**src/rtl/bcd_to_bin.sv**
```systemverilog
// Sequential packed-BCD to binary converter using reverse double-dabble,
// one shift/correct step per clock, with valid/ready on both sides.
module bcd_to_bin #(
  parameter int DIGITS = 4,
  parameter int BIN_W  = 14
) (
  input  logic                  clk_i,
  input  logic                  rst_i,
  input  logic                  in_valid_i,
  output logic                  in_ready_o,
  input  logic [4*DIGITS-1:0]   bcd_i,
  output logic                  out_valid_o,
  input  logic                  out_ready_i,
  output logic [BIN_W-1:0]      bin_o,
  output logic                  err_o
);

  localparam int BCD_W  = 4 * DIGITS;
  localparam int WORK_W = BCD_W + BIN_W;
  localparam int CNT_W  = $clog2(BIN_W + 1);

  localparam logic [1:0] IDLE  = 2'd0;
  localparam logic [1:0] SHIFT = 2'd1;
  localparam logic [1:0] DONE  = 2'd2;

  logic [1:0]        state_q, state_d;
  logic [WORK_W-1:0] work_q, work_d;
  logic [CNT_W-1:0]  cnt_q, cnt_d;
  logic [BIN_W-1:0]  bin_q, bin_d;
  logic              err_q, err_d;

  logic [WORK_W-1:0] shifted;
  logic [WORK_W-1:0] corrected;
  logic [DIGITS-1:0] digit_bad;

  // Working register is {bcd, bin}; the BCD LSB falls into the bin MSB.
  assign shifted = work_q >> 1;
  assign corrected[BIN_W-1:0] = shifted[BIN_W-1:0];

  generate
    for (genvar gi = 0; gi < DIGITS; gi++) begin : g_digit
      assign digit_bad[gi] = bcd_i[4*gi +: 4] > 4'd9;
      // Each digit is corrected on its own; no borrow crosses digit fields.
      assign corrected[BIN_W + 4*gi +: 4] =
        (shifted[BIN_W + 4*gi +: 4] >= 4'd8) ? shifted[BIN_W + 4*gi +: 4] - 4'd3
                                              : shifted[BIN_W + 4*gi +: 4];
    end
  endgenerate

  always_comb begin
    state_d = state_q;
    work_d  = work_q;
    cnt_d   = cnt_q;
    bin_d   = bin_q;
    err_d   = err_q;
    case (state_q)
      IDLE: begin
        if (in_valid_i) begin
          if (|digit_bad) begin
            state_d = DONE;
            err_d   = 1'b1;
            bin_d   = '0;
          end else begin
            work_d  = {bcd_i, {BIN_W{1'b0}}};
            cnt_d   = CNT_W'(BIN_W);
            state_d = SHIFT;
          end
        end
      end
      SHIFT: begin
        work_d = corrected;
        cnt_d  = cnt_q - CNT_W'(1);
        if (cnt_q == CNT_W'(1)) begin
          state_d = DONE;
          bin_d   = shifted[BIN_W-1:0];
          err_d   = 1'b0;
        end
      end
      DONE: begin
        if (out_ready_i) begin
          state_d = IDLE;
        end
      end
      default: state_d = IDLE;
    endcase
  end

  always_ff @(posedge clk_i or posedge rst_i) begin
    if (rst_i) begin
      state_q <= IDLE;
      work_q  <= '0;
      cnt_q   <= '0;
      bin_q   <= '0;
      err_q   <= 1'b0;
    end else begin
      state_q <= state_d;
      work_q  <= work_d;
      cnt_q   <= cnt_d;
      bin_q   <= bin_d;
      err_q   <= err_d;
    end
  end

  assign in_ready_o  = (state_q == IDLE);
  assign out_valid_o = (state_q == DONE);
  assign bin_o       = bin_q;
  assign err_o       = err_q;

endmodule
```
**config.mk**
```make
export PLATFORM = ihp-sg13g2
export DESIGN_NAME = bcd_to_bin
export DESIGN_NICKNAME = d
export VERILOG_FILES = /design/src/rtl/bcd_to_bin.sv
export SDC_FILE = /design/constraint.sdc
export NUM_CORES = 1
export LEC_CHECK = 0
export ABC_AREA = 1
export BUFFER_PORTS_ARGS = -buffer_cell sg13g2_buf_2
export CAP_MARGIN = 20
export CELL_PAD_IN_SITES_DETAIL_PLACEMENT = 1
export CELL_PAD_IN_SITES_GLOBAL_PLACEMENT = 2
export CORE_MARGIN = 30
export CORE_UTILIZATION = 31
export DETAILED_ROUTE_END_ITERATION = 16
export PLACE_DENSITY = 0.68
export SLEW_MARGIN = 20
export SYNTH_ARGS = -nofsm -noshare
export SYNTH_HDL_FRONTEND = slang
export SYNTH_SLANG_ARGS = --single-unit
```
**constraint.sdc**
```tcl
create_clock -name clk_i -period 1.4 [get_ports clk_i]
set_input_delay 0.21 -clock clk_i [delete_from_list [all_inputs] [get_ports clk_i]]
set_output_delay 0.21 -clock clk_i [all_outputs]
set_load 0.03 [all_outputs]
```
# Word-level counts from Yosys, hierarchy flattened
# Cells that the tools add are included.
dict set report totals {
  ff_bits 51
  in_bits 20
  out_inout_bits 17
}
dict set report classes {
  n_addsub 5
  order_cmp 8
  n_eq_ne 8
  muxes 23
  n_reduce_logical 6
}
# operator count
set op_table {}
lappend op_table {{30-bit 2-to-1 mux} 2}
lappend op_table {{30-bit one-hot mux with 2 select lines} 1}
lappend op_table {{14-bit 2-to-1 mux} 3}
lappend op_table {{14-bit one-hot mux with 2 select lines} 1}
lappend op_table {{4-bit 2-to-1 mux} 6}
lappend op_table {{4-bit greater-than comparator, second input constant} 4}
lappend op_table {{4-bit greater-or-equal comparator, second input constant} 3}
lappend op_table {{4-bit by 2-bit subtractor with 4-bit output, second input constant} 3}
lappend op_table {{2-bit 2-to-1 mux} 4}
lappend op_table {{4-bit one-hot mux with 2 select lines} 1}
lappend op_table {{2-bit != test, second input constant} 3}
lappend op_table {{2-bit one-hot mux with 3 select lines} 1}
lappend op_table {{3-bit AND reduction} 2}
lappend op_table {{4-bit by 1-bit == test with 1-bit output, second input constant} 1}
lappend op_table {{3-bit by 4-bit greater-or-equal comparator with 1-bit output, second input constant} 1}
lappend op_table {{2-bit by 1-bit != test with 1-bit output, second input constant} 2}
lappend op_table {{4-bit AND reduction} 1}
lappend op_table {{4-bit OR reduction} 1}
lappend op_table {{3-bit by 2-bit subtractor with 4-bit output, second input constant} 1}
lappend op_table {{4-bit by 1-bit subtractor with 4-bit output, second input constant} 1}
lappend op_table {{1-bit 2-to-1 mux} 3}
lappend op_table {{2-bit by 1-bit == test with 1-bit output, second input constant} 1}
lappend op_table {{2-bit == test, second input constant} 1}
lappend op_table {{2-bit zero test} 1}
lappend op_table {{other kinds (2)} 2}

# Logic depth before layout (Yosys ltp)
# Gate-level depths: netlist of the first run.
dict set report depth {
  depth_word 5
  ltp_mapped 10
  ltp_nobuf 9
}

# Worst setup path before layout of the first run
# OpenSTA, ideal clock, no wires.
dict set report synth_path {
  path_kind {register to register}
  from {reg state_q[1]}
  to {reg bin_q[0], in the netlist bin_o[0]}
  t_arrival_ps 940
  required_ps 1282
  path_slack_ps 341
  stages_incl_launch_ff 8
  path_buffers 2
  period_less_slack_ps 1059
  cell_sequence {dfrbpq_1 nor2_1 nand3_1 buf_2 nand2_2 buf_8 nand2_2 nand2_2}
}
dict set report synth_via {
  elab_chain_len 3
  word_cells_on_any_way 8
  cone_classes {eq/ne: 4; mux: 1; reduce/logical: 3}
}
# element line_no
set synth_rtl {}
lappend synth_rtl {{start: declaration} 26} ;# logic [1:0] state_q, state_d;
lappend synth_rtl {{start signal: assignment} 96} ;# state_q <= state_d;
lappend synth_rtl {{2-bit zero test *} -}
lappend synth_rtl {{via in_ready_o} 10} ;# output logic in_ready_o,
lappend synth_rtl {{2-bit by 1-bit != test with 1-bit output (no line), or another cell as far along} -}
lappend synth_rtl {{4-bit AND reduction (no line)} -}
lappend synth_rtl {{end signal: assignment} 99} ;# bin_q <= bin_d;
lappend synth_rtl {{end: declaration} 29} ;# logic [BIN_W-1:0] bin_q, bin_d;
# The timed path passes the listed nets; every way through them passes the cells marked *.
# A chain may end at the register's enable or synchronous reset.

# Final worst setup path of the first run
dict set report layout_path {
  from {reg state_q[1]}
  to {reg work_q[6]}
}
dict set report layout_via {
  elab_chain_len 3
  word_cells_on_any_way 7
  cone_classes {eq/ne: 3; mux: 1; reduce/logical: 3}
}
# element line_no
set layout_rtl {}
lappend layout_rtl {{2-bit zero test or 2-bit by 1-bit == test with 1-bit output (tied branches)} 56} ;# case (state_q)
lappend layout_rtl {{2-bit != test (no line) or 2-bit nonzero test (tied branches)} -}
lappend layout_rtl {{3-bit AND reduction (no line)} -}
lappend layout_rtl {{end signal: assignment} 97} ;# work_q <= work_d;
lappend layout_rtl {{end: declaration} 27} ;# logic [WORK_W-1:0] work_q, work_d;
# Parallel ways exist; a longest one is shown, timed or not.

==> metrics.csv, run 1 <==
metric,value,unit
register area,2450,um^2
Worst EP required,1.52,ns
CP max-delay cell,dfrbpq_1,
Tapcells,0,
Core Region,15000,um^2
CTS tree,built,
clk buf depth,2,
fin crit period,1.21,ns
status,"complete, no violations",
synth top area cells,"dfrbpq_1 (51%), nand2_1 (14%), nand3_1 (11%)",
Final HPWL DP,7810,um
max-fanout violation count,0,
Final Skew,0.00831,ns
most instantiated cells after synthesis,"nand2_1 (91), nand3_1 (60), dfrbpq_1 (50)",
Via-to-Cell Ratio,5.51,
Rows,32,
port bufs,36,
"Arr. time, crit path",1.33,ns
Die Wd,184,um
Placer Congestion,0.473,
Worst Setup Path Type,flip-flop to flip-flop,
syn_area_per_cell,14.4,um^2
Yosys warning total,1,
Finish-stage setup viols,0,
area of the mapped netlist,4800,um^2
Slew Limit Fails,0,
footprint of the multi-input gates,2020,um^2
Cells after Synth,334,
Worst Reg-to-Reg Cells,6,
initial cell density of the core,32.0,%
H-tree depth,3,
io pins,37,
Slew HR,91.3,%
worst hold endpoint,work_q[29]$_DFFE_PP0P_,
WL final,9930,um
period utilization,86.7,%
residual DRC count,0,
"CTS clk-pin slew, worst paths",0.05,ns
Yosys top cell area share,51.1,%
"Top FF cell, synth",dfrbpq_1,
global route overflow,0,
global-route wire length before repair,16100,um
RSZ-0062 raised after global routing,false,
ratio of cells with drive above 1 in the final layout,20.5,%
R2R Setup Slk,0.19,ns
die height,184,um
critical path's top delay family,buffers and inverters,
register bit total from synthesis,50,
gr usage total,4.21,%
total iterations of the first detailed-routing run,4,
clk root buf,buf_4,
Crit. End Element,flip-flop,
Netlist cell types,20,
top cell type by total area after synthesis,dfrbpq_1,
Clock Sinks,50,
area grow syn2layout,13.4,%
"count leader, synth",nand2_1,
post-synth net total,354,
pwr dens,814,nW/um^2
register area share after synthesis,51.1,%
Buf/Inv on CP,3,
CP Launch Type,flip-flop,
initial antenna violation count,0,
Hold Startpoint,bcd_i[15],
final hold vios,0,
Layout fillers,1096,
vias in the first global route,2561,
crit-path max FO,8,
min-delay worst type,input pin to flip-flop,
Num CTS Buffers,9,
r2r startpoint,state_q[1]$_DFFE_PP0P_,
Leak,0.587,uW
worst-path cell chain,nor2_2 -> inv_1 -> buf_1 -> buf_1 -> nand3_1 -> nand2_1,
most frequent CP cell,buf_1,
Initial DRC Count,87,
FF-to-FF End,work_q[6]$_DFFE_PP0P_,
final worst setup slack,0.187,ns
"Clk Latency, worst-skew pair",0.24,ns
slew at the pin closest to its max-slew limit,0.218,ns
Die Area,34000,um^2
cts hold-fix bufs,0,
pre-CTS setup slack,0.114,ns
wire length per cell,24.5,um
nets,421,
via count,2231,
Crit path largest cell delay,0.23,ns
MaxCap Viol Count,0,
largest net degree at the start of global routing,9,
Setup TNS,0,ns
antenna cell count,0,
max frequency,0.824,GHz
maximum VDD drop,0.0116,V
antenna-violating nets left,0,
hold path depth,3,
-- cell type report --
cell class | count | share of cell area, %
Clock buffer | 9 | 2.40
Multi-Input combinational cell | 237 | 37.1
Timing Repair Buffer | 73 | 11.8
Sequential cell | 50 | 45.0
Clock inverter | 6 | 0.600
Inverter | 30 | 3.04
-- per-layer routing --
| layer | wire length [um] | GRT usage [%] |
|---|---|---|
| Metal5 | 0 | 0 |
| Metal3 | 4410 | 6.66 |
| Metal4 | 26 | 0 |
| Metal2 | 5490 | 10.6 |
-- per-stage QoR --
step                      total power [uW]  hold slack, ns  utilization [%]  instance area [um^2]  std cells
after floorplan                       3560           0.268                -                  4800        334
after global placement                3870           0.276             35.2                  5270        390
after detailed placement              3900           0.277             35.2                  5270        390
after CTS                             4490           0.131             36.3                  5440        405
after global routing                  4710           0.131             36.3                  5440        405
final                                 4430           0.143             36.3                  5440        405
-- registers in the layout (all words and copies together), names as in the netlist --
signal / cells
err_o: 1
state_q: 2
work_q: 29
bin_o: 14
cnt_q: 4
-- worst max-delay path by stage --
stage / cells after the start / endpoint / startpoint
after global routing: 6 / work_q[1]$_DFFE_PP0P_ / state_q[1]$_DFFE_PP0P_
after global placement: 7 / work_q[15]$_DFFE_PP0P_ / state_q[1]$_DFFE_PP0P_
after floorplan: 1 / bin_o[0]$_DFFE_PP0P_ / rst_i
final: 6 / work_q[6]$_DFFE_PP0P_ / state_q[1]$_DFFE_PP0P_
after CTS: 8 / work_q[20]$_DFFE_PP0P_ / state_q[0]$_DFFE_PP0P_
after detailed placement: 8 / work_q[20]$_DFFE_PP0P_ / state_q[0]$_DFFE_PP0P_
-- cells in the final DEF (no fill, tap or decap), types with 8 or more instances in the layout --
cell type / instances
a21oi_1: 9
buf_1: 27
buf_2: 44
buf_4: 9
dfrbpq_1: 50
inv_1: 35
nand2_1: 91
nand2_2: 23
nand2b_1: 8
nand3_1: 60
nor2_1: 14
o21ai_1: 17
-- logic make-up (layout without fill, tap and decap cells) --
family                 Yosys count  count (layout)  share of synthesized area [%]
XOR/XNOR                         1               1                          0.303
AO/OA/AOI/OAI                   26              26                           4.92
flip-flops                      50              50                           51.1
buffers and inverters           47             118                           6.85
AND/OR/NAND/NOR                210             210                           36.9
-- power breakdown --
group	switching [uW]	internal [uW]
sequential	251	2560
combinational	605	425
clock	334	250
total	1190	3240
-- worst min-delay path, stage by stage --
cell	delay, ns
buf_2	0.07
nand2_1	0.04
nand2_1	0.04
-- what timing repair did --
action	in CTS	in global routing
resized for setup	0	1
setup buffers	0	0
endpoints found under the setup margin	0	2
No activity file was read; power rests on OpenSTA's default activity.
==> run 2: changes to the inputs <==
--- a/config.mk
+++ b/config.mk
@@ -10,10 +10,11 @@
 export CAP_MARGIN = 20
 export CELL_PAD_IN_SITES_DETAIL_PLACEMENT = 1
 export CELL_PAD_IN_SITES_GLOBAL_PLACEMENT = 2
-export CORE_MARGIN = 30
 export CORE_UTILIZATION = 31
 export DETAILED_ROUTE_END_ITERATION = 16
+export MAX_ROUTING_LAYER = Metal4
 export PLACE_DENSITY = 0.68
+export SETUP_SLACK_MARGIN = 0.05
 export SLEW_MARGIN = 20
 export SYNTH_ARGS = -nofsm -noshare
 export SYNTH_HDL_FRONTEND = slang
==> metrics.csv, run 2 (synthesis gave the netlist of run 1 again) <==
metric,value,unit
status,"complete, no violations",
Worst Setup Path Type,flip-flop to flip-flop,
Metal4 WL,16,um
Die Wd,159,um
H-tree depth,3,
Slew HR,90.7,%
Placer Congestion,0.593,
clk buf depth,2,
total iterations of the first detailed-routing run,4,
Initial DRC Count,82,
postcts setup bufs,0,
antenna cell count,0,
FF-to-FF End,bin_o[7]$_DFFE_PP0P_,
Slew Limit Fails,0,
nets,424,
slew at the pin closest to its max-slew limit,0.233,ns
CP Launch Type,flip-flop,
max reg flops,29,
antenna-violating nets left,0,
final non-filler cell total,408,
max-fanout violation count,0,
Crit. End Element,flip-flop,
maximum VDD drop,0.0176,V
Via-to-Cell Ratio,5.52,
WL final,9760,um
"Design Area, Final",5460,um^2
Num CTS Buffers,9,
"Arr. time, crit path",1.32,ns
Final Skew,0.00673,ns
"CTS clk-pin slew, worst paths",0.06,ns
Tapcells,0,
Worst EP required,1.52,ns
Die Area,25400,um^2
Largest Register,work_q,
Crit path largest cell delay,0.21,ns
wire length on Metal3,4370,um
hold path depth,3,
Worst Reg-to-Reg Cells,8,
pwr dens,820,nW/um^2
global route overflow,0,
Clock Sinks,50,
fin crit period,1.20,ns
Placed Area,5300,um^2
wire length per cell,23.9,um
Core Region,15000,um^2
r2r startpoint,state_q[0]$_DFFE_PP0P_,
largest net degree at the start of global routing,9,
CTS tree,built,
gr usage total,7.73,%
Leak,0.575,uW
Finish-stage setup viols,0,
initial antenna violation count,0,
Rows,32,
Final Core Density,36.5,%
Buf/Inv on CP,4,
RSZ-0062 raised after global routing,false,
DP Cell Count,393,
crit-path max FO,7,
critical path's top delay family,buffers and inverters,
initial cell density of the core,32.0,%
residual DRC count,0,
period utilization,85.6,%
via count,2252,
clk root buf,buf_4,
Final HPWL DP,7560,um
worst-path cell chain,inv_1 -> nor2_2 -> buf_1 -> buf_1 -> nand2_1 -> inv_1 -> nand3_1 -> nand2_2,
final hold vios,0,
DRT Metal2 WL,5370,um
"Clk Latency, worst-skew pair",0.24,ns
ratio of cells with drive above 1 in the final layout,19.9,%
R2R Setup Slk,0.20,ns
io pins,37,
worst hold endpoint,work_q[29]$_DFFE_PP0P_,
die height,159,um
max frequency,0.834,GHz
port bufs,36,
Setup TNS,0,ns
"Power, Total",4480,uW
"commonest cells after routing, fill and taps aside","nand2_1 (91), nand3_1 (60), dfrbpq_1 (50), buf_2 (41), inv_1 (35)",
min-delay worst type,input pin to flip-flop,
global-route wire length before repair,16300,um
MaxCap Viol Count,0,
Hold Startpoint,bcd_i[15],
"commonest non-fill, non-tap cell in the layout",nand2_1,
vias in the first global route,2625,
CP max-delay cell,dfrbpq_1,
area grow syn2layout,13.9,%
Layout fillers,1140,
## run 2: cell count changes in the layout (fill, tap and decap cells not counted), sizes merged
cell,previous run,this run
buf,82,85
## run 2: per-layer routing
layer | up-vias | GRT usage (%) | share of wire, %
Metal1 | 1249 | - | -
Metal2 | 999 | 13.9 | 55
Metal3 | 4 | 8.94 | 45
Metal4 | 0 | 0 | 0.16
Metal5 | - | - | 0
## run 2: layout make-up
cell class	count	area, um^2	area share (%)
clock buffers	9	131	2.39
clock inverters	6	32.7	0.598
inverters	30	165	3.02
multi-input cells	237	2020	37.0
flip-flops and latches	50	2450	44.8
repair buffers	76	666	12.2
## run 2: where the power goes
group          switching, uW  internal (uW)
clock network            351            251
registers                244           2560
logic                    621            450
total                   1220           3260
## run 2: how the worst max path moves through the flow
stage                                       from                      to  cells after the start
final                     state_q[0]$_DFFE_PP0P_    bin_o[7]$_DFFE_PP0P_                      8
after global routing      state_q[0]$_DFFE_PP0P_  work_q[18]$_DFFE_PP0P_                      8
after CTS                 state_q[0]$_DFFE_PP0P_  work_q[18]$_DFFE_PP0P_                      8
after detailed placement                bcd_i[9]  work_q[14]$_DFFE_PP0P_                      9
after global placement    state_q[0]$_DFFE_PP0P_  work_q[18]$_DFFE_PP0P_                      8
after floorplan                            rst_i    bin_o[0]$_DFFE_PP0P_                      1
## run 2: repair_timing
action | 4_1_cts | 5_1_grt
hold buffers | 0 | 0
resized for setup | 0 | 1
setup endpoints to repair | 0 | 1
hold endpoints to repair | 0 | 0
## run 2: per-stage QoR
step / hold slack, ns / setup slack, ns
2_1_floorplan: 0.268 / 0.108
3_3_place_gp: 0.276 / 0.160
3_5_place_dp: 0.280 / 0.153
4_1_cts: 0.135 / 0.138
5_1_grt: 0.133 / 0.0688
6_report: 0.142 / 0.201
## run 2: worst min-delay path: stages
cell     delay [ns]
buf_2          0.07
nand2_1        0.04
nand2_1        0.04
==> run 3: changes to the inputs <==
--- a/config.mk
+++ b/config.mk
@@ -6,7 +6,7 @@
 export NUM_CORES = 1
 export LEC_CHECK = 0
 export ABC_AREA = 1
-export BUFFER_PORTS_ARGS = -buffer_cell sg13g2_buf_2
+export BUFFER_PORTS_ARGS = -buffer_cell sg13g2_buf_4
 export CAP_MARGIN = 20
 export CELL_PAD_IN_SITES_DETAIL_PLACEMENT = 1
 export CELL_PAD_IN_SITES_GLOBAL_PLACEMENT = 2
==> metrics.csv, run 3 (synthesis gave the netlist of run 1 again) <==
metric,value,unit
initial antenna violation count,0,
pwr dens,791,nW/um^2
"Design Area, Final",5700,um^2
"Clk Latency, worst-skew pair",0.24,ns
wire length per cell,22.9,um
Layout fillers,1100,
r2r startpoint,cnt_q[0]$_DFFE_PP0P_,
Via-to-Cell Ratio,5.50,
max reg flops,29,
register area,2450,um^2
Finish-stage setup viols,0,
antenna cell count,0,
global-route wire length before repair,16000,um
die height,159,um
Placed Area,5540,um^2
Final Core Density,38.1,%
maximum VDD drop,0.0100,V
wire length on Metal3,4260,um
worst hold endpoint,work_q[29]$_DFFE_PP0P_,
Hold Startpoint,bcd_i[15],
post-cts sizing count,0,
"commonest non-fill, non-tap cell in the layout",nand2_1,
slew at the pin closest to its max-slew limit,0.231,ns
Final HPWL DP,7290,um
footprint of the multi-input gates,2020,um^2
Slew HR,90.8,%
MaxCap Viol Count,0,
Die Area,25400,um^2
Tapcells,0,
Placer Congestion,0.578,
Crit. End Element,flip-flop,
Hold Worst Slack,0.132,ns
gr usage total,7.55,%
Worst Setup Path Type,flip-flop to flip-flop,
Setup TNS,0,ns
Clock Sinks,50,
io pins,37,
Die Wd,159,um
"Arr. time, crit path",1.30,ns
DRT Metal2 WL,5160,um
postcts setup bufs,0,
Worst Reg-to-Reg Cells,10,
crit-path max FO,8,
final hold vios,0,
initial cell density of the core,32.0,%
RSZ-0062 raised after global routing,false,
FF-to-FF End,bin_o[12]$_DFFE_PP0P_,
Slew Limit Fails,0,
CTS tree,built,
"CTS clk-pin slew, worst paths",0.05,ns
total iterations of the first detailed-routing run,4,
ratio of cells with drive above 1 in the final layout,20.3,%
cts hold-fix bufs,0,
Num CTS Buffers,9,
global route overflow,0,
fin crit period,1.17,ns
WL final,9440,um
DP Cell Count,398,
nets,429,
Largest Register,work_q,
max-fanout violation count,0,
R2R Setup Slk,0.23,ns
Metal4 WL,22,um
final non-filler cell total,413,
via count,2273,
period utilization,83.8,%
vias in the first global route,2652,
Worst EP required,1.53,ns
clk root buf,buf_4,
clk buf depth,2,
residual DRC count,0,
largest net degree at the start of global routing,9,
hold path depth,3,
H-tree depth,3,
antenna-violating nets left,0,
Core Region,15000,um^2
min-delay worst type,input pin to flip-flop,
Initial DRC Count,71,
Leak,0.572,uW
"commonest cells after routing, fill and taps aside","nand2_1 (91), nand3_1 (60), dfrbpq_1 (50), buf_4 (46), inv_1 (35)",
Rows,32,
Final Skew,0.00598,ns
max frequency,0.852,GHz
port bufs,36,
CP Launch Type,flip-flop,
status,"complete, no violations",
area grow syn2layout,18.8,%
-- run 3: how the worst max path moves through the flow --
stage               cells past startpoint               endpoint                 start
global placement                        9  work_q[7]$_DFFE_PP0P_              bcd_i[1]
finish                                 10  bin_o[12]$_DFFE_PP0P_  cnt_q[0]$_DFFE_PP0P_
floorplan                               1   bin_o[0]$_DFFE_PP0P_                 rst_i
CTS                                    10      err_o$_DFFE_PP0P_  cnt_q[0]$_DFFE_PP0P_
global route                           10   bin_o[0]$_DFFE_PP0P_  cnt_q[0]$_DFFE_PP0P_
detailed placement                      9  work_q[7]$_DFFE_PP0P_              bcd_i[1]
-- run 3: where the power goes --
part           internal (uW)  switching [uW]
sequential              2560             258
clock                    250             339
combinational            485             617
total                   3300            1210
-- run 3: per-layer routing --
layer	vias up	track usage (%)	share of wire, %
Metal3	6	9.03	45
Metal5	-	-	0
Metal2	1012	13.1	55
Metal1	1255	-	-
Metal4	0	0	0.23
-- run 3: final cells by class --
type                            instances  share of cell area (%)
Clock buffer                            9                    2.29
Clock inverter                          6                   0.573
Inverter                               30                    2.90
Multi-Input combinational cell        237                    35.4
Sequential cell                        50                    43.0
Timing Repair Buffer                   81                    15.8
-- run 3: critical path: stages, from the launching register on --
cell and delay [ns]:
dfrbpq_1 0.26, inv_2 0.05, nor2_2 0.07, nand2_2 0.05, nand2_2 0.04, nand2_2 0.05, nor2b_2 0.13, nand2_2 0.20
buf_8 0.14, nand2_2 0.03, nand2_2 0.03
-- run 3: per-stage QoR --
step                      setup WS (ns)  power (uW)
after floorplan                   0.108        3560
after global placement            0.199        3940
after detailed placement          0.161        3970
after CTS                         0.191        4570
after global routing             0.0984        4800
final                             0.227        4510
